The PDK used here is IHP SG13G2 with a modified .lib file: the timing, capacitance and power values were changed, while the .lef, .gds and wire RC files are unchanged. All results below are for the modified .lib, and differ from what the original PDK gives.

### src/rtl/dec_frame_rx_fifo_pkg.sv
// ---------------------------------------------------------------------------
// dec_frame_rx_fifo_pkg
// Shared constants and types for the decimator frame receiver.
//   DEC_DATA_W     : serial frame / word width
//   DEC_RATIO      : decimation ratio of the upstream decimator (frame period)
//   DEC_FIFO_DEPTH : default receive FIFO depth
//   rx_state_e     : receive FSM state encoding (IDLE=0, SHIFT=1)
// ---------------------------------------------------------------------------
package dec_frame_rx_fifo_pkg;

  localparam int DEC_DATA_W     = 22;
  localparam int DEC_RATIO      = 256;
  localparam int DEC_FIFO_DEPTH = 4;

  typedef enum logic {
    ST_IDLE  = 1'b0,
    ST_SHIFT = 1'b1
  } rx_state_e;

endpackage : dec_frame_rx_fifo_pkg

### src/rtl/dec_sync_fifo.sv
// ---------------------------------------------------------------------------
// dec_sync_fifo
// Single-clock FIFO with the head word presented combinationally from the
// storage registers (zero while empty).
//   clk, rst   : clock, synchronous active-high reset
//   push       : write push_data (ignored when full unless a pop coincides)
//   push_data  : word to write
//   pop        : remove head word (ignored when empty)
//   head_data  : word at the head, 0 when empty
//   empty/full : occupancy flags
//   level      : occupancy, one bit wider than the pointers
// ---------------------------------------------------------------------------
module dec_sync_fifo #(
  parameter int DATA_W = 22,
  parameter int DEPTH  = 4
) (
  input  logic                     clk,
  input  logic                     rst,
  input  logic                     push,
  input  logic [DATA_W-1:0]        push_data,
  input  logic                     pop,
  output logic [DATA_W-1:0]        head_data,
  output logic                     empty,
  output logic                     full,
  output logic [$clog2(DEPTH):0]   level
);

  localparam int PTR_W = $clog2(DEPTH);
  localparam int LVL_W = PTR_W + 1;

  logic [DATA_W-1:0] r_mem [DEPTH];
  logic [PTR_W-1:0]  r_wptr;
  logic [PTR_W-1:0]  r_rptr;
  logic [LVL_W-1:0]  r_level;

  logic w_do_pop;
  logic w_do_push;

  assign empty     = (r_level == '0);
  assign full      = (r_level == LVL_W'(DEPTH));
  assign w_do_pop  = pop & ~empty;
  // A pop frees a slot in the same cycle, so a push into a full FIFO is
  // accepted when it coincides with a pop.
  assign w_do_push = push & (~full | w_do_pop);
  assign level     = r_level;
  assign head_data = empty ? '0 : r_mem[r_rptr];

  // Pointers wrap naturally because DEPTH is a power of two.
  always_ff @(posedge clk) begin
    if (rst) begin
      r_wptr  <= '0;
      r_rptr  <= '0;
      r_level <= '0;
    end else begin
      if (w_do_push) r_wptr <= r_wptr + 1'b1;
      if (w_do_pop)  r_rptr <= r_rptr + 1'b1;
      r_level <= r_level + LVL_W'(w_do_push) - LVL_W'(w_do_pop);
    end
  end

  // NOTE: storage is not reset; only the pointers/level define validity and
  // head_data is forced to zero while empty, so stale contents never leak.
  always_ff @(posedge clk) begin
    if (w_do_push) r_mem[r_wptr] <= push_data;
  end

endmodule : dec_sync_fifo

### src/rtl/dec_frame_rx_fifo.sv
// ---------------------------------------------------------------------------
// dec_frame_rx_fifo
// Reassembles MSB-first serial frames into signed words, flags framing
// errors and buffers words for a valid/ready consumer.
//   clk, rst      : clock (one serial bit per edge), sync active-high reset
//   data_i        : serial data
//   frame_sync    : pulse coincident with the frame MSB
//   clr_i         : clears sticky flags and the error counter
//   m_data_o      : word at FIFO head (0 when empty)
//   m_valid_o     : FIFO non-empty
//   m_ready_i     : consumer accepts head word
//   fifo_level_o  : FIFO occupancy
//   overflow_o    : sticky, a word was dropped on a full FIFO
//   frame_err_o   : sticky, frame_sync arrived mid-frame
//   err_cnt_o     : saturating framing-error count
// ---------------------------------------------------------------------------
module dec_frame_rx_fifo
  import dec_frame_rx_fifo_pkg::*;
#(
  parameter int DATA_W     = DEC_DATA_W,
  parameter int FIFO_DEPTH = DEC_FIFO_DEPTH,
  parameter int ERR_CNT_W  = 8
) (
  input  logic                          clk,
  input  logic                          rst,
  input  logic                          data_i,
  input  logic                          frame_sync,
  input  logic                          clr_i,
  output logic [DATA_W-1:0]             m_data_o,
  output logic                          m_valid_o,
  input  logic                          m_ready_i,
  output logic [$clog2(FIFO_DEPTH):0]   fifo_level_o,
  output logic                          overflow_o,
  output logic                          frame_err_o,
  output logic [ERR_CNT_W-1:0]          err_cnt_o
);

  localparam int CNT_W = $clog2(DATA_W + 1);

  rx_state_e          r_state;
  logic [DATA_W-1:0]  r_shift;
  logic [CNT_W-1:0]   r_bitcnt;
  logic [DATA_W-1:0]  r_word;
  logic               r_push;
  logic               r_overflow;
  logic               r_frame_err;
  logic [ERR_CNT_W-1:0] r_err_cnt;

  logic w_empty;
  logic w_full;
  logic w_pop;
  logic w_early_sync;
  logic w_drop;

  assign w_early_sync = (r_state == ST_SHIFT) && frame_sync;
  assign w_pop        = ~w_empty & m_ready_i;
  // The FIFO refuses the word only when full and nothing leaves this cycle.
  assign w_drop       = r_push & w_full & ~w_pop;

  // Receive FSM. Bit 0 is captured while r_bitcnt == DATA_W-1; the word is
  // latched together with a one-cycle push strobe on that edge.
  // NOTE: every sequential assignment is non-blocking so all registers see
  // the pre-edge values of each other, regardless of statement order.
  always_ff @(posedge clk) begin
    if (rst) begin
      r_state  <= ST_IDLE;
      r_shift  <= '0;
      r_bitcnt <= '0;
      r_word   <= '0;
      r_push   <= 1'b0;
    end else begin
      r_push <= 1'b0;
      case (r_state)
        ST_IDLE: begin
          if (frame_sync) begin
            r_shift  <= {{(DATA_W-1){1'b0}}, data_i};
            r_bitcnt <= CNT_W'(1);
            r_state  <= ST_SHIFT;
          end
        end
        ST_SHIFT: begin
          if (frame_sync) begin
            // Early sync: drop the partial word, current bit becomes MSB.
            r_shift  <= {{(DATA_W-1){1'b0}}, data_i};
            r_bitcnt <= CNT_W'(1);
          end else if (r_bitcnt == CNT_W'(DATA_W - 1)) begin
            r_word   <= {r_shift[DATA_W-2:0], data_i};
            r_push   <= 1'b1;
            r_bitcnt <= '0;
            r_shift  <= '0;
            r_state  <= ST_IDLE;
          end else begin
            r_shift  <= {r_shift[DATA_W-2:0], data_i};
            r_bitcnt <= r_bitcnt + 1'b1;
          end
        end
        default: r_state <= ST_IDLE;
      endcase
    end
  end

  // Sticky flags and error counter; a new event outranks a coincident clear.
  always_ff @(posedge clk) begin
    if (rst) begin
      r_overflow  <= 1'b0;
      r_frame_err <= 1'b0;
      r_err_cnt   <= '0;
    end else begin
      if (w_drop)     r_overflow <= 1'b1;
      else if (clr_i) r_overflow <= 1'b0;

      if (w_early_sync) begin
        r_frame_err <= 1'b1;
        if (clr_i)                r_err_cnt <= ERR_CNT_W'(1);
        else if (r_err_cnt != '1) r_err_cnt <= r_err_cnt + 1'b1;
      end else if (clr_i) begin
        r_frame_err <= 1'b0;
        r_err_cnt   <= '0;
      end
    end
  end

  dec_sync_fifo #(
    .DATA_W (DATA_W),
    .DEPTH  (FIFO_DEPTH)
  ) u_fifo (
    .clk       (clk),
    .rst       (rst),
    .push      (r_push),
    .push_data (r_word),
    .pop       (w_pop),
    .head_data (m_data_o),
    .empty     (w_empty),
    .full      (w_full),
    .level     (fifo_level_o)
  );

  assign m_valid_o   = ~w_empty;
  assign overflow_o  = r_overflow;
  assign frame_err_o = r_frame_err;
  assign err_cnt_o   = r_err_cnt;

endmodule : dec_frame_rx_fifo

### config.mk
export PLATFORM = ihp-sg13g2
export DESIGN_NAME = dec_frame_rx_fifo
export DESIGN_NICKNAME = d
export VERILOG_FILES = /design/src/rtl/dec_frame_rx_fifo_pkg.sv /design/src/rtl/dec_sync_fifo.sv /design/src/rtl/dec_frame_rx_fifo.sv
export SDC_FILE = /design/constraint.sdc
export NUM_CORES = 1
export LEC_CHECK = 0
export ABC_AREA = 1
export BUFFER_PORTS_ARGS = -buffer_cell sg13g2_buf_4
export CORE_MARGIN = 25
export CORE_UTILIZATION = 35
export CTS_CLUSTER_SIZE = 8
export DETAILED_ROUTE_END_ITERATION = 8
export GPL_ROUTABILITY_DRIVEN = 0
export LIB_FILES = /design/modified/sg13g2_stdcell_typ_1p20V_25C.lib
export PLACE_DENSITY = 0.62
export RECOVER_POWER = 25
export REMOVE_ABC_BUFFERS = 1
export SLEW_MARGIN = 25
export SYNTH_ARGS = -nofsm -noshare
export SYNTH_HDL_FRONTEND = slang
export SYNTH_HIERARCHICAL = 1
export SYNTH_SLANG_ARGS = --single-unit
### constraint.sdc
create_clock -name clk -period 3.1 [get_ports clk]
set_input_delay 0.465 -clock clk [delete_from_list [all_inputs] [get_ports clk]]
set_output_delay 0.465 -clock clk [all_outputs]
set_load 0.005 [all_outputs]
### ihp-sg13g2_excerpts/config.mk
# Excerpt of ihp-sg13g2/config.mk
# A value set with ?= is a default, which the design's own settings replace.
export DONT_USE_CELLS += \
sg13g2_lgcp_1 \
sg13g2_sighold \
sg13g2_slgcp_1 \
sg13g2_dfrbp_2
export MIN_ROUTING_LAYER    ?= Metal2
export MAX_ROUTING_LAYER    ?= Metal5
### ihp-sg13g2_excerpts/tech.lef
# Excerpt of ihp-sg13g2/lef/sg13g2_tech.lef
LAYER Metal2
  TYPE ROUTING ;
  DIRECTION VERTICAL ;
  PITCH 0.48 ;
  WIDTH 0.20 ;
END Metal2
LAYER Metal3
  TYPE ROUTING ;
  DIRECTION HORIZONTAL ;
  PITCH 0.42 ;
  WIDTH 0.20 ;
END Metal3
LAYER Metal4
  TYPE ROUTING ;
  DIRECTION VERTICAL ;
  PITCH 0.48 ;
  WIDTH 0.20 ;
END Metal4
LAYER Metal5
  TYPE ROUTING ;
  DIRECTION HORIZONTAL ;
  PITCH 0.42 ;
  WIDTH 0.20 ;
END Metal5
# Excerpt of ihp-sg13g2/lef/sg13g2_stdcell.lef
SITE CoreSite
  CLASS CORE ;
  SIZE 0.48 BY 3.78 ;
END CoreSite
### ihp-sg13g2_excerpts/setRC.tcl
# Excerpt of ihp-sg13g2/setRC.tcl
# Resistance in kohm and capacitance in pF, per um of wire. Final timing uses extracted values instead.
set_layer_rc -layer Metal2 -resistance 2.53519E-03 -capacitance 1.69121E-04
set_layer_rc -layer Metal3 -resistance 1.54329E-03 -capacitance 1.82832E-04
set_layer_rc -layer Metal4 -resistance 6.31424E-04 -capacitance 1.66454E-04
set_layer_rc -layer Metal5 -resistance 6.84051E-04 -capacitance 8.57431E-05
set_wire_rc -signal -resistance 2.07259E-03 -capacitance 1.73072E-04
set_wire_rc -clock -resistance 2.48603E-03 -capacitance 1.44812E-04
### ihp-sg13g2_excerpts/modified/cells.lib
/* modified .lib: these are not the original PDK's values */
/* An excerpt, not the whole library; the values are the modified ones that the flow read. It holds,
   for a selection of cell families, the type with the most total area after synthesis of run 1.
   Some cells of the worst setup path after layout of run 1 are included. Some of that path's arcs
   have their delay table, with only the index points near the path's slews and loads. Of an arc's
   conditions, only those that set its delay on the path are kept. Further tables are examples, with
   their first few index points only. Everything else is left out. */
/* /design/modified/sg13g2_stdcell_typ_1p20V_25C.lib (modified) */
library (sg13g2_stdcell_typ_1p20V_25C) {
  delay_model : table_lookup;
  capacitive_load_unit (1,pf);
  leakage_power_unit : "1pW";
  time_unit : "1ns";
  voltage_unit : "1V";
  nom_voltage : 1.2;
  power_lut_template (POWER_7x7ds1) {
    variable_1 : input_transition_time;
    variable_2 : total_output_net_capacitance;
  }
  lu_table_template (TIMING_DELAY_7x7ds1) {
    variable_1 : input_net_transition;
    variable_2 : total_output_net_capacitance;
  }
  power_lut_template (passive_POWER_7x1ds1) {
    variable_1 : input_transition_time;
  }
  cell (sg13g2_a21oi_1) {
    area : 9.072;
    cell_leakage_power : 46.9356;
    pin (Y) {
      direction : "output";
      function : "!((A1*A2)+B1)";
      timing () {
        related_pin : "A1";
        timing_sense : negative_unate;
        timing_type : combinational;
        cell_fall (TIMING_DELAY_7x7ds1) {
          index_1 ("0.0966, 0.174, 0.3294");
          index_2 ("0.001, 0.0234");
          values ( \
            "0.0816728, 0.209782", \
            "0.103371, 0.253751", \
            "0.133429, 0.323385" \
          );
        }
      }
      internal_power () {
        related_pin : "B1";
        rise_power (POWER_7x7ds1) {
          index_1 ("0.0186, 0.0966, 0.174");
          index_2 ("0.001, 0.0234");
          values ( \
            "0.00257959, 0.00309428", \
            "0.00251122, 0.00280801", \
            "0.00268836, 0.00271996" \
          );
        }
      }
    }
    pin (A1) {
      direction : "input";
      capacitance : 0.00298378;
      rise_capacitance : 0.00295606;
      fall_capacitance : 0.0030115;
    }
    pin (A2) {
      direction : "input";
      capacitance : 0.003019;
      rise_capacitance : 0.00306486;
      fall_capacitance : 0.00297313;
    }
    pin (B1) {
      direction : "input";
      capacitance : 0.00284951;
      rise_capacitance : 0.00291931;
      fall_capacitance : 0.00277971;
    }
  }
  cell (sg13g2_and3_1) {
    area : 12.7008;
    cell_leakage_power : 65.9979;
    pin (X) {
      direction : "output";
      function : "(A*B*C)";
      timing () {
        related_pin : "A";
        timing_sense : positive_unate;
        timing_type : combinational;
        cell_rise (TIMING_DELAY_7x7ds1) {
          index_1 ("0.0186, 0.0966");
          index_2 ("0.001, 0.0234");
          values ( \
            "0.168114, 0.3095", \
            "0.227579, 0.36992" \
          );
        }
      }
    }
    pin (A) {
      direction : "input";
      capacitance : 0.00299215;
      rise_capacitance : 0.00298375;
      fall_capacitance : 0.00300054;
    }
    pin (B) {
      direction : "input";
      capacitance : 0.002967;
      rise_capacitance : 0.00301671;
      fall_capacitance : 0.0029173;
    }
    pin (C) {
      direction : "input";
      capacitance : 0.00297653;
      rise_capacitance : 0.0030404;
      fall_capacitance : 0.00291265;
    }
  }
  cell (sg13g2_buf_1) {
    area : 7.2576;
    pin (X) {
      direction : "output";
      function : "A";
      timing () {
        related_pin : "A";
        timing_sense : positive_unate;
        timing_type : combinational;
        cell_rise (TIMING_DELAY_7x7ds1) {
          index_1 ("0.0966, 0.174");
          index_2 ("0.0234, 0.039, 0.0648");
          values ( \
            "0.217873, 0.281598, 0.386447", \
            "0.249337, 0.312941, 0.417967" \
          );
        }
      }
    }
    pin (A) {
      direction : "input";
      capacitance : 0.00212759;
      rise_capacitance : 0.00215517;
      fall_capacitance : 0.00210001;
    }
  }
  cell (sg13g2_buf_16) {
    area : 45.36;
    cell_leakage_power : 789.672;
    pin (X) {
      direction : "output";
      function : "A";
    }
    pin (A) {
      direction : "input";
      capacitance : 0.0160269;
      rise_capacitance : 0.0162957;
      fall_capacitance : 0.0157582;
    }
  }
  cell (sg13g2_buf_4) {
    area : 14.5152;
    pin (X) {
      direction : "output";
      function : "A";
      timing () {
        related_pin : "A";
        timing_sense : positive_unate;
        timing_type : combinational;
        cell_fall (TIMING_DELAY_7x7ds1) {
          index_1 ("0.0966, 0.174");
          index_2 ("0.001, 0.0936");
          values ( \
            "0.145774, 0.24098", \
            "0.181806, 0.280059" \
          );
        }
      }
    }
    pin (A) {
      direction : "input";
      capacitance : 0.00348002;
      rise_capacitance : 0.00362765;
      fall_capacitance : 0.0033324;
    }
  }
  cell (sg13g2_dfrbpq_1) {
    area : 48.9888;
    cell_leakage_power : 393.097;
    pin (Q) {
      direction : "output";
      function : "IQ";
      timing () {
        related_pin : "CLK";
        timing_sense : non_unate;
        timing_type : rising_edge;
        cell_fall (TIMING_DELAY_7x7ds1) {
          index_1 ("0.0186, 0.0966");
          index_2 ("0.001, 0.0234, 0.039");
          values ( \
            "0.249942, 0.338771, 0.394844", \
            "0.310868, 0.399902, 0.456197" \
          );
        }
      }
    }
    pin (CLK) {
      direction : "input";
      capacitance : 0.00321283;
      rise_capacitance : 0.00344445;
      fall_capacitance : 0.00294261;
      internal_power () {
        rise_power (passive_POWER_7x1ds1) {
          index_1 ("0.0186, 0.0966, 0.174");
          values ( \
            "0.0125934, 0.012153, 0.0121831" \
          );
        }
      }
    }
    pin (D) {
      direction : "input";
      capacitance : 0.00164676;
      rise_capacitance : 0.00163505;
      fall_capacitance : 0.00165848;
    }
    pin (RESET_B) {
      direction : "input";
      capacitance : 0.00590053;
      rise_capacitance : 0.00591204;
      fall_capacitance : 0.00589092;
    }
    ff (IQ,IQN) {
      clear : "RESET_B'";
      clocked_on : "CLK";
      next_state : "D";
    }
  }
  cell (sg13g2_inv_1) {
    area : 5.4432;
    cell_leakage_power : 33.3917;
    pin (Y) {
      direction : "output";
      function : "!(A)";
      timing () {
        related_pin : "A";
        timing_sense : negative_unate;
        timing_type : combinational;
        cell_rise (TIMING_DELAY_7x7ds1) {
          index_1 ("0.0186, 0.0966");
          index_2 ("0.001, 0.0234, 0.039");
          values ( \
            "0.0368108, 0.151965, 0.229365", \
            "0.0713018, 0.228008, 0.308492" \
          );
        }
      }
    }
    pin (A) {
      direction : "input";
      capacitance : 0.00344094;
      rise_capacitance : 0.00350304;
      fall_capacitance : 0.00337885;
    }
  }
  cell (sg13g2_nand2_1) {
    area : 7.2576;
    cell_leakage_power : 42.2477;
    pin (Y) {
      direction : "output";
      function : "!(A*B)";
      timing () {
        related_pin : "A";
        timing_sense : negative_unate;
        timing_type : combinational;
        cell_rise (TIMING_DELAY_7x7ds1) {
          index_1 ("0.0186, 0.0966, 0.174");
          index_2 ("0.001, 0.0234");
          values ( \
            "0.031578, 0.120736", \
            "0.0607508, 0.180023", \
            "0.0753092, 0.226998" \
          );
        }
      }
    }
    pin (A) {
      direction : "input";
      capacitance : 0.00363627;
      rise_capacitance : 0.00368883;
      fall_capacitance : 0.00358372;
    }
    pin (B) {
      direction : "input";
      capacitance : 0.00375243;
      rise_capacitance : 0.003901;
      fall_capacitance : 0.00360385;
    }
  }
  cell (sg13g2_nor2_1) {
    area : 7.2576;
    cell_leakage_power : 64.6803;
    pin (Y) {
      direction : "output";
      function : "!(A+B)";
      timing () {
        related_pin : "A";
        timing_sense : negative_unate;
        timing_type : combinational;
        cell_rise (TIMING_DELAY_7x7ds1) {
          index_1 ("0.0186, 0.0966");
          index_2 ("0.001, 0.0234, 0.039");
          values ( \
            "0.070892, 0.29223, 0.443956", \
            "0.110882, 0.344828, 0.497064" \
          );
        }
      }
    }
    pin (A) {
      direction : "input";
      capacitance : 0.00377044;
      rise_capacitance : 0.0037351;
      fall_capacitance : 0.00380578;
    }
    pin (B) {
      direction : "input";
      capacitance : 0.00361963;
      rise_capacitance : 0.00371103;
      fall_capacitance : 0.00352822;
    }
  }
  cell (sg13g2_o21ai_1) {
    area : 9.072;
    cell_leakage_power : 84.8488;
    pin (Y) {
      direction : "output";
      function : "!((A1+A2)*B1)";
      timing () {
        related_pin : "B1";
        timing_sense : negative_unate;
        timing_type : combinational;
        when : "(!A1 * A2)";
        cell_rise (TIMING_DELAY_7x7ds1) {
          index_1 ("0.0966, 0.174, 0.3294");
          index_2 ("0.001, 0.0234");
          values ( \
            "0.0984842, 0.290094", \
            "0.123149, 0.361397", \
            "0.158106, 0.475905" \
          );
        }
      }
      internal_power () {
        related_pin : "B1";
        rise_power (POWER_7x7ds1) {
          index_1 ("0.0186, 0.0966");
          index_2 ("0.001, 0.0234, 0.039");
          values ( \
            "0.00336597, 0.0043867, 0.00437155", \
            "0.00306115, 0.00391759, 0.00399504" \
          );
        }
      }
    }
    pin (A1) {
      direction : "input";
      capacitance : 0.00354013;
      rise_capacitance : 0.00363739;
      fall_capacitance : 0.00344287;
    }
    pin (A2) {
      direction : "input";
      capacitance : 0.00350763;
      rise_capacitance : 0.00370392;
      fall_capacitance : 0.00331134;
    }
    pin (B1) {
      direction : "input";
      capacitance : 0.00337011;
      rise_capacitance : 0.0034646;
      fall_capacitance : 0.00327562;
    }
  }
  cell (sg13g2_or2_2) {
    area : 10.8864;
    cell_leakage_power : 85.7407;
    pin (X) {
      direction : "output";
      function : "(A+B)";
      timing () {
        related_pin : "A";
        timing_sense : positive_unate;
        timing_type : combinational;
        cell_rise (TIMING_DELAY_7x7ds1) {
          index_1 ("0.0186, 0.0966, 0.174");
          index_2 ("0.001, 0.0468");
          values ( \
            "0.0812244, 0.168588", \
            "0.131909, 0.22021", \
            "0.166532, 0.257448" \
          );
        }
      }
    }
    pin (A) {
      direction : "input";
      capacitance : 0.00351221;
      rise_capacitance : 0.00349545;
      fall_capacitance : 0.00352898;
    }
    pin (B) {
      direction : "input";
      capacitance : 0.00326559;
      rise_capacitance : 0.00334052;
      fall_capacitance : 0.00319064;
    }
  }
  cell (sg13g2_tiehi) {
    area : 7.2576;
    cell_leakage_power : 45.8722;
    pin (L_HI) {
      direction : "output";
      function : "1";
    }
  }
  cell (sg13g2_xnor2_1) {
    area : 14.5152;
    cell_leakage_power : 75.9591;
    pin (Y) {
      direction : "output";
      function : "!(A^B)";
      timing () {
        related_pin : "A";
        timing_sense : non_unate;
        timing_type : combinational;
        cell_rise (TIMING_DELAY_7x7ds1) {
          index_1 ("0.0186, 0.0966");
          index_2 ("0.001, 0.0234");
          values ( \
            "0.0592917, 0.203192", \
            "0.0893122, 0.238255" \
          );
        }
      }
    }
    pin (A) {
      direction : "input";
      capacitance : 0.0053407;
      rise_capacitance : 0.00537223;
      fall_capacitance : 0.00530917;
    }
    pin (B) {
      direction : "input";
      capacitance : 0.00483389;
      rise_capacitance : 0.00485413;
      fall_capacitance : 0.00481366;
    }
  }
}
(results with the modified .lib)
=== Word-level counts from Yosys, hierarchy flattened ===
Memory sizes are Yosys's and may differ from the RTL's. A register that Yosys moved wholly into a read port is not among the register bits.
Index checks and enable logic that the tools add are counted.

* Word-level logic and storage cells: 66
* Register bits: 67
* Input port bits: 6
* Memories kept: 1
* RAM bits: 88

{| class="wikitable"
|+ Memories
! memory !! words !! width !! read ports !! clocked after Yosys merged registers in !! wr ports !! RTL line !! RTL
|-
| u_fifo.r_mem || 4 || 22 || 1 || 1 || 1 || dec_sync_fifo.sv:31 || <nowiki>logic [DATA_W-1:0] r_mem [DEPTH];</nowiki>
|}

* Add/sub/neg operators: 6
* Equal/unequal tests: 4
* Reductions and logical operators: 8
* Multiplexer cells: 25
* Bitwise logic cells: 11

{| class="wikitable"
|+ Operators by type and width
! kind !! number
|-
| $mux W21 || 3
|-
| $pmux W21 S2 || 1
|-
| $mux W8 || 4
|-
| $mux W22 || 1
|-
| $mux W5 || 3
|-
| $pmux W5 S2 || 1
|-
| $mux W1 || 9
|-
| $add A8 B1 Y8 const B || 1
|-
| $ne A8 B8 Y1 const B || 1
|-
| $reduce_bool A2 Y1 || 3
|-
| $add A5 B1 Y5 const B || 1
|-
| $and A1 B1 Y1 || 5
|-
| $eq A5 B5 Y1 const B || 1
|-
| $not A1 Y1 || 5
|-
| $add A2 B1 Y2 const B || 2
|-
| $mux W2 || 2
|-
| $add A3 B1 Y3 || 1
|-
| $eq A3 B3 Y1 const B || 1
|-
| $logic_not A3 Y1 || 1
|-
| $reduce_and A3 Y1 || 1
|-
| $reduce_or A3 Y1 || 1
|-
| $sub A3 B1 Y3 || 1
|-
| $ne A2 B2 Y1 const B || 1
|-
| $pmux W1 S2 || 1
|-
| 3 further kinds || 3
|}

=== Depth between registers and ports, before layout ===
Gate-level depths: netlist of run 1.

* Depth in word-level cells: 8
* Depth in mapped cells: 15
* Depth with buffers taken out: 11

=== Cells and area by module ===
The synthesis of run 1 kept the hierarchy.

{| class="wikitable"
|+ Modules (own cells, without submodules)
! module !! seq. area each (µm²) !! instances !! cells an instance !! area each (µm²)
|-
| dec_sync_fifo || 4,751.9 || 1 || 533 || 8,672.8
|-
| dec_frame_rx_fifo || 2,939.3 || 1 || 281 || 4,781.9
|}

=== Least setup slack after synthesis of run 1 ===
OpenSTA, ideal clock, no wires.

* Path kind: register -> register
* Start point: register u_fifo.r_level[1] (netlist: u_fifo/level[1])
* End point: memory u_fifo.r_mem[1][13]
* Stages on the path, launching flop included: 16
* Path buffers: 4
* Slack: 0.461 ns
* Library setup time: 0.238 ns
* Required time: 2.862 ns
* Arrival time: 2.401 ns
* Period minus slack after synthesis: 2.639 ns
* Cells stage by stage: dfrbpq_1 > buf_16 > nor3_1 > buf_1 > inv_1 > nand2_1 > inv_1 > inv_1 > a21oi_2 > nand2_2 > inv_4 > nand2_2 > buf_8 > buf_16 > nand2_1 > o21ai_1

* Longest elaborated chain between the ends: 8

{| class="wikitable"
|+ RTL lines
! item !! RTL line !! RTL
|-
| start, declared || dec_sync_fifo.sv:34 || <nowiki>logic [LVL_W-1:0] r_level;</nowiki>
|-
| start signal, assigned || dec_sync_fifo.sv:57 || <nowiki>r_level <= r_level + LVL_W'(w_do_push) - LVL_W'(w_do_pop);</nowiki>
|-
| $logic_not A3 Y1 || dec_sync_fifo.sv:39 || <nowiki>assign empty = (r_level == '0);</nowiki>
|-
| via w_empty || dec_frame_rx_fifo.sv:49 || <nowiki>logic w_empty;</nowiki>
|-
| $not A1 Y1 || -- ||
|-
| via m_valid_o || dec_frame_rx_fifo.sv:30 || <nowiki>output logic m_valid_o,</nowiki>
|-
| $and A1 B1 Y1 || dec_frame_rx_fifo.sv:56 || <nowiki>assign w_pop = ~w_empty & m_ready_i;</nowiki>
|-
| via w_pop || dec_frame_rx_fifo.sv:51 || <nowiki>logic w_pop;</nowiki>
|-
| $and A1 B1 Y1 || dec_sync_fifo.sv:41 || <nowiki>assign w_do_pop = pop & ~empty;</nowiki>
|-
| $or A1 B1 Y1 || dec_sync_fifo.sv:44 || <nowiki>assign w_do_push = push & (~full | w_do_pop);</nowiki>
|-
| $and A1 B1 Y1 || dec_sync_fifo.sv:44 ||
|-
| $mux W1 || dec_sync_fifo.sv:64 || <nowiki>if (w_do_push) r_mem[r_wptr] <= push_data;</nowiki>
|-
| $mux W1 (not written as such) || dec_sync_fifo.sv:64 ||
|-
| end, declared || dec_sync_fifo.sv:31 ||
|}

The timed path passes the listed nets, and every way through them passes these cells.

=== Use of the excerpt's cells after synthesis of run 1 ===
{| class="wikitable"
|+ Instances and area
! cell type !! number !! area of all instances (µm²)
|-
| dfrbpq_1 || 157 || 7,691.2
|-
| a21oi_1 || 129 || 1,170.3
|-
| o21ai_1 || 92 || 834.6
|-
| nor2_1 || 77 || 558.8
|-
| inv_1 || 93 || 506.2
|-
| nand2_1 || 68 || 493.5
|-
| buf_16 || 5 || 226.8
|-
| buf_1 || 20 || 145.2
|-
| buf_4 || 10 || 145.2
|-
| xnor2_1 || 3 || 43.5
|-
| tiehi || 2 || 14.5
|-
| and3_1 || 1 || 12.7
|-
| or2_2 || 1 || 10.9
|-
| other types (18) || 156 || 1,601.3
|-
| total || 814 || 13,454.8
|}

=== Worst setup path after layout of run 1, arc by arc ===
Extracted parasitics: loads include the wires, and delays are computed at the effective capacitance, not at the whole load.

* Path kind: register -> output
* Clock arrival at the launching flip-flop: 0.5561 ns

{| class="wikitable"
|+ Arc by arc
! cell type !! arc !! edges !! input wire delay (ns) !! input transition (ns) !! fanout !! output load (pF) !! cell delay (ns) !! output arrival (ns)
|-
| dfrbpq_1 || CLK -> Q || rise -> fall || 0.0000 || 0.0376 || 2 || 0.0106 || 0.3026 || 0.8588
|-
| inv_1 || A -> Y || fall -> rise || 0.0002 || 0.0664 || 2 || 0.0172 || 0.1592 || 1.0181
|-
| buf_2 || A -> X || rise -> rise || 0.0001 || 0.1498 || 8 || 0.0507 || 0.2732 || 1.2914
|-
| buf_2 || A -> X || rise -> rise || 0.0002 || 0.1617 || 6 || 0.0280 || 0.2283 || 1.5199
|-
| buf_1 || A -> X || rise -> rise || 0.0004 || 0.1015 || 8 || 0.0409 || 0.2910 || 1.8113
|-
| a21oi_1 || A1 -> Y || rise -> fall || 0.0004 || 0.2504 || 1 || 0.0050 || 0.1483 || 1.9600
|-
| o21ai_1 || B1 -> Y || fall -> rise || 0.0001 || 0.1021 || 1 || 0.0055 || 0.1395 || 2.0996
|-
| a21oi_1 || A1 -> Y || rise -> fall || 0.0001 || 0.2030 || 1 || 0.0060 || 0.1442 || 2.2439
|-
| buf_4 || A -> X || fall -> fall || 0.0000 || 0.0989 || 1 || 0.0084 || 0.1544 || 2.3983
|}

* Arrival time: 2.3984 ns
* Required time: 2.6350 ns
* Slack: 0.2366 ns

(results with the modified .lib)
==> results of run 1 <==
==> flip-flops by register name, summed over array words and instances (netlist names), named ones only <==
register and flops:
u_fifo/r_mem 88, r_word 22, r_shift 21, err_cnt_o 8, r_bitcnt 5, u_fifo/level 3, u_fifo/r_rptr 2, u_fifo/r_wptr 2
frame_err_o 1, overflow_o 1, r_push 1, r_state 1
==> cell usage in the layout (no fill, tap or decap), types with 10 or more instances in the layout <==
| cell type | synthesis | routed |
|---|---|---|
| a21oi_1 | 129 | 129 |
| a22oi_1 | 22 | 22 |
| buf_1 | 20 | 67 |
| buf_16 | 5 | 16 |
| buf_2 | 10 | 12 |
| buf_4 | 10 | 28 |
| buf_8 | 6 | 35 |
| dfrbpq_1 | 157 | 157 |
| dlygate4sd2_1 | 0 | 11 |
| inv_1 | 93 | 95 |
| nand2_1 | 68 | 70 |
| nand2b_1 | 49 | 49 |
| nand3_1 | 35 | 35 |
| nor2_1 | 77 | 79 |
| nor3_1 | 9 | 10 |
| o21ai_1 | 92 | 92 |
| tiehi | 2 | 157 |
==> kinds of logic (layout without fill, tap and decap cells) <==
group | count (synthesis) | in the layout | synth area share
AOI/OAI and AO/OA | 245 | 245 | 0.169
xor gates and xnor gates | 4 | 4 | 0.00432
buffers and inverters | 148 | 269 | 0.0968
DFF | 157 | 157 | 0.572
other | 2 | 157 | 0.00108
and+or+nand+nor | 258 | 258 | 0.157
==> per-stage QoR <==
| step | utilization | TNS (ns) | hold WS [ns] | cell area [µm²] | total power, mW |
|---|---|---|---|---|---|
| 2_1_floorplan | - | -72.59 | 0.454 | 13800 | 3.16 |
| 3_3_place_gp | 0.400 | 0 | 0.478 | 15100 | 3.19 |
| 3_5_place_dp | 0.400 | 0 | 0.484 | 15100 | 3.19 |
| 4_1_cts | 0.440 | 0 | 0.0768 | 16600 | 7.00 |
| 5_1_grt | 0.439 | 0 | 0.0877 | 16500 | 7.11 |
| 6_report | 0.439 | 0 | 0.111 | 16500 | 6.97 |
==> repair_timing <==
item	in CTS	in global routing
hold endpoints to repair	0	0
setup buffers	0	0
setup endpoints to repair	0	11
resized for setup	0	4
==> power by group <==
group / internal (mW) / switching (mW)
registers: 3.07 / 0.00274
logic: 0.0226 / 0.0526
clock network: 3.11 / 0.700
total: 6.21 / 0.756
==> worst reg2reg max path, delay by kind of cell (launching register included) <==
kind	cells	stage delay [ns]
buf+inv	6	0.96
simple gates	4	0.70
compound gates	2	0.44
flops	1	0.40
==> per-layer routing <==
layer,wire length (µm),share of wire,vias up
Metal3,10400,0.45,39
Metal1,-,-,3189
Metal2,12500,0.54,2510
Metal5,0,0,-
Metal4,176,0.0076,0
==> worst max-delay path by stage <==
stage	start	end	slack (ns)
after detailed placement	u_fifo/level[2]	u_fifo/r_mem[0][12]	0.29
after floorplan	u_fifo/level[1]	u_fifo/r_mem[0][0]	-1.10
after CTS	u_fifo/level[2]	m_data_o[19]	0.08
after global placement	u_fifo/level[2]	u_fifo/r_mem[0][12]	0.44
final	register	m_data_o[6]	0.24
after global routing	u_fifo/level[2]	u_fifo/r_mem[1][10]	0.006
==> layout make-up <==
type	instances	area, µm²	area share
repair buffers	120	1210	0.0731
flip-flops and latches	157	7690	0.465
clock inverters	3	16.3	0.000987
tie cells	157	1140	0.0689
clock buffers	49	1500	0.0909
multi-input cells	507	4430	0.268
inverters	97	555	0.0336
==> results.py, run 1 <==
metrics = {
    "run_status": {
        "status": "complete, but fails checks",
        "violations": "fanout limit",
    },
    "pwr": {
        "p_per_area_nw_per_um2": 421,
        "ir_worst_vdd_mv": 6.33,
        "p_leak_nw": 1080,
    },
    "clock_tree": {
        "cts_max_level": 5,
        "clk_pin_slew_ns": 0.04,
        "holdBufCountCts": 0,
        "cts.sinks": 157,
        "cts-root-buf": "buf_8",
        "cts_tree": "done",
        "cts_inserted_buffers": 49,
        "clockBufferDepth": 3,
        "clock_latency_ns": 0.58,
    },
    "logic_synthesis": {
        "yosys-top-cells-area": "dfrbpq_1 57%, a21oi_1 8.7%, o21ai_1 6.2%, nor2_1 4.2%, inv_1 3.8%",
        "synth_cells": 814,
        "seq_area_frac_synth": 0.572,
        "synth_area_um2": 13500,
        "ys_dominant_reg_cell": "dfrbpq_1",
        "synth_seq_cells": 157,
        "synth_top_area_cell": "dfrbpq_1",
        "synth_warnings": 4,
        "avgSynthCellArea_um2": 16.5,
        "yosys-top-cells-count": "157 x dfrbpq_1, 129 x a21oi_1, 93 x inv_1",
        "yosysMostFrequentCell": "dfrbpq_1",
        "synthDistinctLibCells": 31,
        "synth_top_area_share": 0.572,
    },
    "detailed_routing": {
        "drc": 0,
        "wl_per_cell_um": 21.2,
        "ant_nets": 0,
        "wirelength_mm": 23.1,
        "vias_per_cell": 5.26,
        "via_count": 5738,
        "drtIter0Drc": 227,
        "firstDrtPassIters": 4,
    },
    "placement": {
        "place_ws_ns": 0.287,
        "dpl.hpwl_mm": 17.4,
        "portBuffers": 41,
        "place_inst": 1038,
    },
    "critical_path": {
        "max_stage_delay_ns": 0.30,
        "crit_cells": 8,
        "r2r_start": "u_fifo/level[2]",
        "start_kind": "register",
        "critical_path.slowest_cell": "dfrbpq_1",
        "r2r_slack_ns": 0.34,
        "cp_max_fo": 8,
        "path_delay_family": "buffers and inverters",
        "ff2ff_path_depth": 12,
        "critPathKind": "register to primary output",
        "critPathRequiredTime_ns": 2.63,
        "worstPathCellList": "inv_1 > buf_2 > buf_2 > buf_1 > a21oi_1 > o21ai_1 > a21oi_1 > buf_4",
        "crit_buf_inv": 5,
        "end_kind": "primary output",
        "r2r_end": "u_fifo/r_mem[1][10]",
        "arrival_ns": 2.40,
    },
    "global_route": {
        "busiest_layer": "Metal2",
        "grt_usage": 0.0514,
        "grt_pass1_wl_mm": 37.0,
        "grt_max_degree": 17,
        "grt_use_metal4": 0.000493,
        "grt_pass1_vias": 5967,
        "grt_overflow": 0,
        "gr-usage-metal2": 0.123,
        "antenna_found_initial": 0,
        "grt_use_metal3": 0.0862,
    },
    "floorplanning": {
        "die_area_um2": 60600,
        "fp.dieW_um": 246,
        "ios": 42,
        "rows": 51,
        "start_util": 0.357,
        "n_tap_cell": 0,
        "fp.dieH_um": 246,
        "core_area_um2": 37700,
    },
    "worst_hold_path": {
        "min_delay_path_depth": 2,
        "min_path_type": "input port to register",
        "min_from": "rst",
        "hold_end": "err_cnt_o[3]",
    },
    "final_layout": {
        "diodes": 0,
        "instances_no_fill": 1090,
        "drive_above_1_share": 0.0963,
        "nFillCells": 2283,
        "nNetsFinal": 1095,
        "syn_to_final_growth_pct": 22.9,
    },
    "sta": {
        "fin_worst_skew_ns": 0.0197,
        "worst_pin_slew_ns": 0.572,
        "finalHoldViolCount": 0,
        "setup_viol": 0,
        "min_period_ns": 2.86,
        "relSlewSlack": 0.772,
        "drv_fanout": 1,
        "grt_setup_unrepaired": "no",
        "slew_viol_final": 0,
        "fin_ws_ns": 0.237,
        "fmax_mhz": 349,
        "period_share": 0.924,
    },
    "job": {
        "cap_violations": 0,
    },
}
No activity file was read; power rests on OpenSTA's default activity.
==> run 2, diff against run 1 <==
- BUFFER_PORTS_ARGS: -buffer_cell sg13g2_buf_4 -> -buffer_cell sg13g2_buf_2
- clock period: 3.1 -> 3.2 ns (I/O delays scaled with it)
(results with the modified .lib)
==> run 2 against run 1 <==
The run still ends with fanout limit unresolved. Via count is 0.21% lower. Clock power fell by 3%. Critical path depth decreased by 1. Worst setup slack improved by 0.091 ns. Combinational power decreased by 5.3%. Worst hold slack improved by 0.080 ns. Clock skew fell by 0.014 ns. Die area unchanged.
==> results.py, run 2 (synthesis results as in run 1) <==
metrics = {
    "clock_tree": {
        "clk_pin_slew_ns": 0.04,
        "cts_inserted_buffers": 49,
        "clock_latency_ns": 0.57,
        "clockBufferDepth": 3,
        "cts-root-buf": "buf_8",
        "holdBufCountCts": 0,
        "cts_setup_buffers": 0,
        "cts.sinks": 157,
        "cts_max_level": 5,
        "cts_tree": "done",
        "cts_resized": 2,
    },
    "final_layout": {
        "nNetsFinal": 1104,
        "fin_util": 0.435,
        "fin_area_um2": 16400,
        "reg_top3": "u_fifo/r_mem: 88 flops, r_word: 22 flops, r_shift: 21 flops",
        "syn_to_final_growth_pct": 21.8,
        "multi_input_area_um2": 4430,
        "seq_area_um2": 7690,
        "nFillCells": 2314,
        "drive_above_1_share": 0.0937,
        "largest_reg_flops": 88,
        "regMostFlops": "u_fifo/r_mem",
        "diodes": 0,
        "mostFrequentLayoutCells": "157 x dfrbpq_1, 157 x tiehi, 129 x a21oi_1",
    },
    "floorplanning": {
        "ios": 42,
        "fp.dieH_um": 246,
        "n_tap_cell": 0,
        "core_area_um2": 37700,
        "die_area_um2": 60600,
        "rows": 51,
        "start_util": 0.357,
        "fp.dieW_um": 246,
    },
    "critical_path": {
        "critical_path.slowest_cell": "buf_1",
        "start_kind": "register",
        "max_stage_delay_ns": 0.40,
        "path_delay_family": "buffers and inverters",
        "worstPathCellList": "inv_1 > buf_1 > buf_1 > a21oi_1 > o21ai_1 > a21oi_1 > buf_2",
        "crit_buf_inv": 4,
        "end_kind": "primary output",
        "critPathRequiredTime_ns": 2.72,
        "critPathKind": "register to primary output",
        "arrival_ns": 2.39,
        "cp_max_fo": 8,
    },
    "sta": {
        "slew_viol_final": 0,
        "relSlewSlack": 0.750,
        "finalHoldViolCount": 0,
        "min_period_ns": 2.87,
        "worst_pin_slew_ns": 0.627,
        "period_share": 0.898,
        "worst_hold_slack_ns": 0.191,
        "grt_setup_unrepaired": "no",
        "fmax_mhz": 348,
        "drv_fanout": 1,
        "fin_worst_skew_ns": 0.00537,
        "setup_viol": 0,
    },
    "pwr": {
        "p_leak_nw": 1080,
        "p_per_area_nw_per_um2": 412,
        "ir_worst_vdd_mv": 11.0,
        "finalPower_mw": 6.74,
    },
    "run_status": {
        "violations": "fanout limit",
        "status": "complete, but fails checks",
    },
    "global_route": {
        "grt_pass1_wl_mm": 37.6,
        "grt_max_degree": 17,
        "grt_overflow": 0,
        "antenna_found_initial": 0,
        "grt_usage": 0.0521,
        "grt_pass1_vias": 6054,
    },
    "detailed_routing": {
        "ant_nets": 0,
        "drtIter0Drc": 241,
        "firstDrtPassIters": 4,
        "drc": 0,
        "wirelength_mm": 23.2,
        "wl_per_cell_um": 21.1,
        "vias_per_cell": 5.21,
        "via_count": 5726,
    },
    "worst_hold_path": {
        "min_path_type": "input port to register",
    },
    "placement": {
        "portBuffers": 41,
        "placed_area_um2": 14900,
        "dpl.hpwl_mm": 17.5,
    },
    "job": {
        "cap_violations": 0,
    },
}
-- run 2: changes by cell type in the layout (fill, tap and decap cells not counted) --
cell | before | now
buf_8 | 35 | 36
inv_1 | 95 | 96
buf_2 | 12 | 38
buf_1 | 67 | 88
buf_4 | 28 | 0
dlygate4sd2_1 | 11 | 0
inv_2 | 2 | 1
-- run 2: worst reg2reg max path, stage delays in order (launching register included) --
cell	delay, ns
dfrbpq_1	0.39
nor3_1	0.19
inv_1	0.13
nand2_1	0.10
inv_1	0.17
inv_1	0.13
a21oi_2	0.19
nand2_2	0.18
nor2_2	0.34
buf_1	0.27
buf_1	0.28
nor2_1	0.12
a21oi_1	0.10
-- run 2: layer usage --
| metal | global-route usage | share of wire | up-vias | routed length (µm) |
|---|---|---|---|---|
| Metal1 | - | - | 3216 | - |
| Metal2 | 0.127 | 0.54 | 2486 | 12600 |
| Metal3 | 0.0859 | 0.45 | 24 | 10500 |
| Metal4 | 0 | 0.0070 | 0 | 163 |
| Metal5 | 0 | 0 | - | 0 |
-- run 2: cell type report --
class / instances / share of cell area
clock buffers: 49 / 0.0918
clock inverters: 3 / 0.000997
inverters: 97 / 0.0338
multi-input cells: 507 / 0.270
flip-flops and latches: 157 / 0.469
tie cells: 157 / 0.0695
repair buffers: 129 / 0.0643
-- run 2: report_power, final --
part | internal (mW) | switching, mW | total [mW]
Clock | 3.02 | 0.676 | 3.69
Sequential | 2.98 | 0.00254 | 2.98
Combinational | 0.0189 | 0.0522 | 0.0712
Total | 6.01 | 0.730 | 6.74
-- run 2: metrics by stage --
step,setup WS [ns],TNS [ns],cells
after floorplan,-1.00,-61.51,918
after global placement,0.513,0,1047
after detailed placement,0.389,0,1047
after CTS,0.0894,0,1099
after global routing,0.0215,0,1099
final,0.328,0,1099
-- run 2: worst paths after layout --
| check | startpoint | to | slack [ns] | cells past startpoint |
|---|---|---|---|---|
| worst min-delay path | rst | err_cnt_o[4] | 0.19 | 2 |
| worst min register to register | u_fifo/r_mem[2][10] | u_fifo/r_mem[2][10] | 0.50 | 2 |
| worst max-delay path | register | m_data_o[0] | 0.33 | 7 |
| worst max register to register | u_fifo/level[2] | u_fifo/r_mem[3][15] | 0.40 | 12 |
==> run 3, diff against run 2 <==
- CORE_ASPECT_RATIO: unset -> 1.4
(results with the modified .lib)
==> run 3 against run 2 <==
The run still ends with fanout limit unresolved. Critical path depth down 1. Combinational power down 2%. First-iteration DRC count up 4.6%. Via count down 0.10%. Critical endpoint is now m_data_o[17].
==> results.py, run 3 (synthesis results as in run 1) <==
metrics = {
    "floorplanning": {
        "start_util": 0.359,
        "ios": 42,
        "core_area_um2": 37400,
        "rows": 60,
        "fp.dieH_um": 282,
        "n_tap_cell": 0,
        "die_area_um2": 60800,
        "fp.dieW_um": 216,
    },
    "detailed_routing": {
        "wl_per_cell_um": 21.0,
        "drc": 0,
        "drtIter0Drc": 252,
        "vias_per_cell": 5.23,
        "via_count": 5720,
        "ant_nets": 0,
        "wirelength_mm": 22.9,
        "firstDrtPassIters": 4,
    },
    "final_layout": {
        "regMostFlops": "u_fifo/r_mem",
        "syn_to_final_growth_pct": 21.5,
        "diodes": 0,
        "reg_top3": "u_fifo/r_mem: 88 flops, r_word: 22 flops, r_shift: 21 flops",
        "instances_no_fill": 1094,
        "mostFrequentLayoutCells": "157 x dfrbpq_1, 157 x tiehi, 129 x a21oi_1",
        "drive_above_1_share": 0.0978,
        "largest_reg_flops": 88,
        "fin_area_um2": 16300,
        "nNetsFinal": 1099,
    },
    "sta": {
        "fin_worst_skew_ns": 0.0118,
        "finalHoldViolCount": 0,
        "slew_viol_final": 0,
        "relSlewSlack": 0.743,
        "setup_viol": 0,
        "period_share": 0.902,
        "drv_fanout": 1,
        "worst_hold_slack_ns": 0.198,
        "fin_ws_ns": 0.315,
        "fmax_mhz": 347,
        "grt_setup_unrepaired": "no",
        "min_period_ns": 2.89,
        "worst_pin_slew_ns": 0.643,
    },
    "job": {
        "cap_violations": 0,
    },
    "placement": {
        "placed_area_um2": 14900,
        "portBuffers": 41,
        "place_inst": 1042,
        "place_ws_ns": 0.437,
        "dpl.hpwl_mm": 17.3,
    },
    "run_status": {
        "status": "complete, but fails checks",
        "violations": "fanout limit",
    },
    "critical_path": {
        "end_kind": "primary output",
        "worstPathCellList": "buf_1 > buf_1 > nand2b_1 > nand3_1 > a21oi_1 > buf_2",
        "cp_max_fo": 8,
        "critical_path.slowest_cell": "dfrbpq_1",
        "max_stage_delay_ns": 0.44,
        "ff2ff_path_depth": 12,
        "arrival_ns": 2.41,
        "critPathKind": "register to primary output",
        "start_kind": "register",
        "cpMostUsedCell": "buf_1",
        "critPathRequiredTime_ns": 2.72,
    },
    "clock_tree": {
        "cts.sinks": 157,
        "cts_inserted_buffers": 49,
        "clock_latency_ns": 0.57,
        "clk_pin_slew_ns": 0.04,
        "cts_max_level": 5,
        "clockBufferDepth": 3,
        "cts_setup_buffers": 0,
        "cts-root-buf": "buf_8",
        "cts_tree": "done",
    },
    "global_route": {
        "grt_max_degree": 17,
        "grt_pass1_vias": 6038,
        "grt_pass1_wl_mm": 37.1,
        "grt_overflow": 0,
        "grt_usage": 0.0522,
        "antenna_found_initial": 0,
    },
    "pwr": {
        "finalPower_mw": 6.73,
        "p_leak_nw": 1070,
        "p_per_area_nw_per_um2": 412,
        "ir_worst_vdd_mv": 3.96,
    },
    "worst_hold_path": {
        "min_path_type": "input port to register",
        "min_delay_path_depth": 3,
    },
}
==> run 3: cell types whose count changed in the layout (fill, tap and decap cells not counted), sizes merged <==
cell  change
buf       -5
==> run 3: routing by layer <==
| metal | vias to the layer above | global-route usage | wire, µm |
|---|---|---|---|
| Metal5 | - | 0 | 0 |
| Metal4 | 0 | 0 | 153 |
| Metal3 | 35 | 0.0779 | 9290 |
| Metal2 | 2487 | 0.136 | 13500 |
| Metal1 | 3198 | - | - |
==> run 3: report_power, final <==
part	total, mW	switching, mW	internal [mW]
combinational	0.0701	0.0513	0.0187
sequential	2.98	0.00255	2.98
clock	3.68	0.663	3.02
==> run 3: area by class of cell <==
type / count / area [µm²]
flip-flops and latches: 157 / 7690
tie cells: 157 / 1140
clock inverters: 3 / 16.3
fillers: 2301 / 21100
repair buffers: 124 / 1010
inverters: 97 / 555
clock buffers: 49 / 1500
multi-input cells: 507 / 4430
==> run 3: per-stage QoR <==
stage          setup TNS [ns]  utilization
6_report                    0        0.436
4_1_cts                     0        0.437
5_1_grt                     0        0.436
2_1_floorplan          -61.51            -
3_5_place_dp                0        0.397
3_3_place_gp                0        0.397
==> run 3: worst max-delay path, delay by kind of cell (launching register included) <==
kind / cells / cell delay, ns
compound gates: 1 / 0.10
simple gates: 2 / 0.33
flops: 1 / 0.44
buf+inv: 3 / 0.97
==> run 3: final timing paths <==
kind              slack, ns            endpoint          startpoint
setup / recovery       0.31        m_data_o[17]            register
hold / removal         0.20          r_shift[0]              data_i
setup reg to reg       0.45  u_fifo/r_mem[3][1]     u_fifo/level[2]
hold reg to reg        0.50  u_fifo/r_mem[2][5]  u_fifo/r_mem[2][5]
==> run 3: repair_timing <==
action                     in CTS  in global routing
setup endpoints to repair       8                 18
pin swaps                       0                  0
gates resized for setup         1                  6
hold buffers                    0                  0
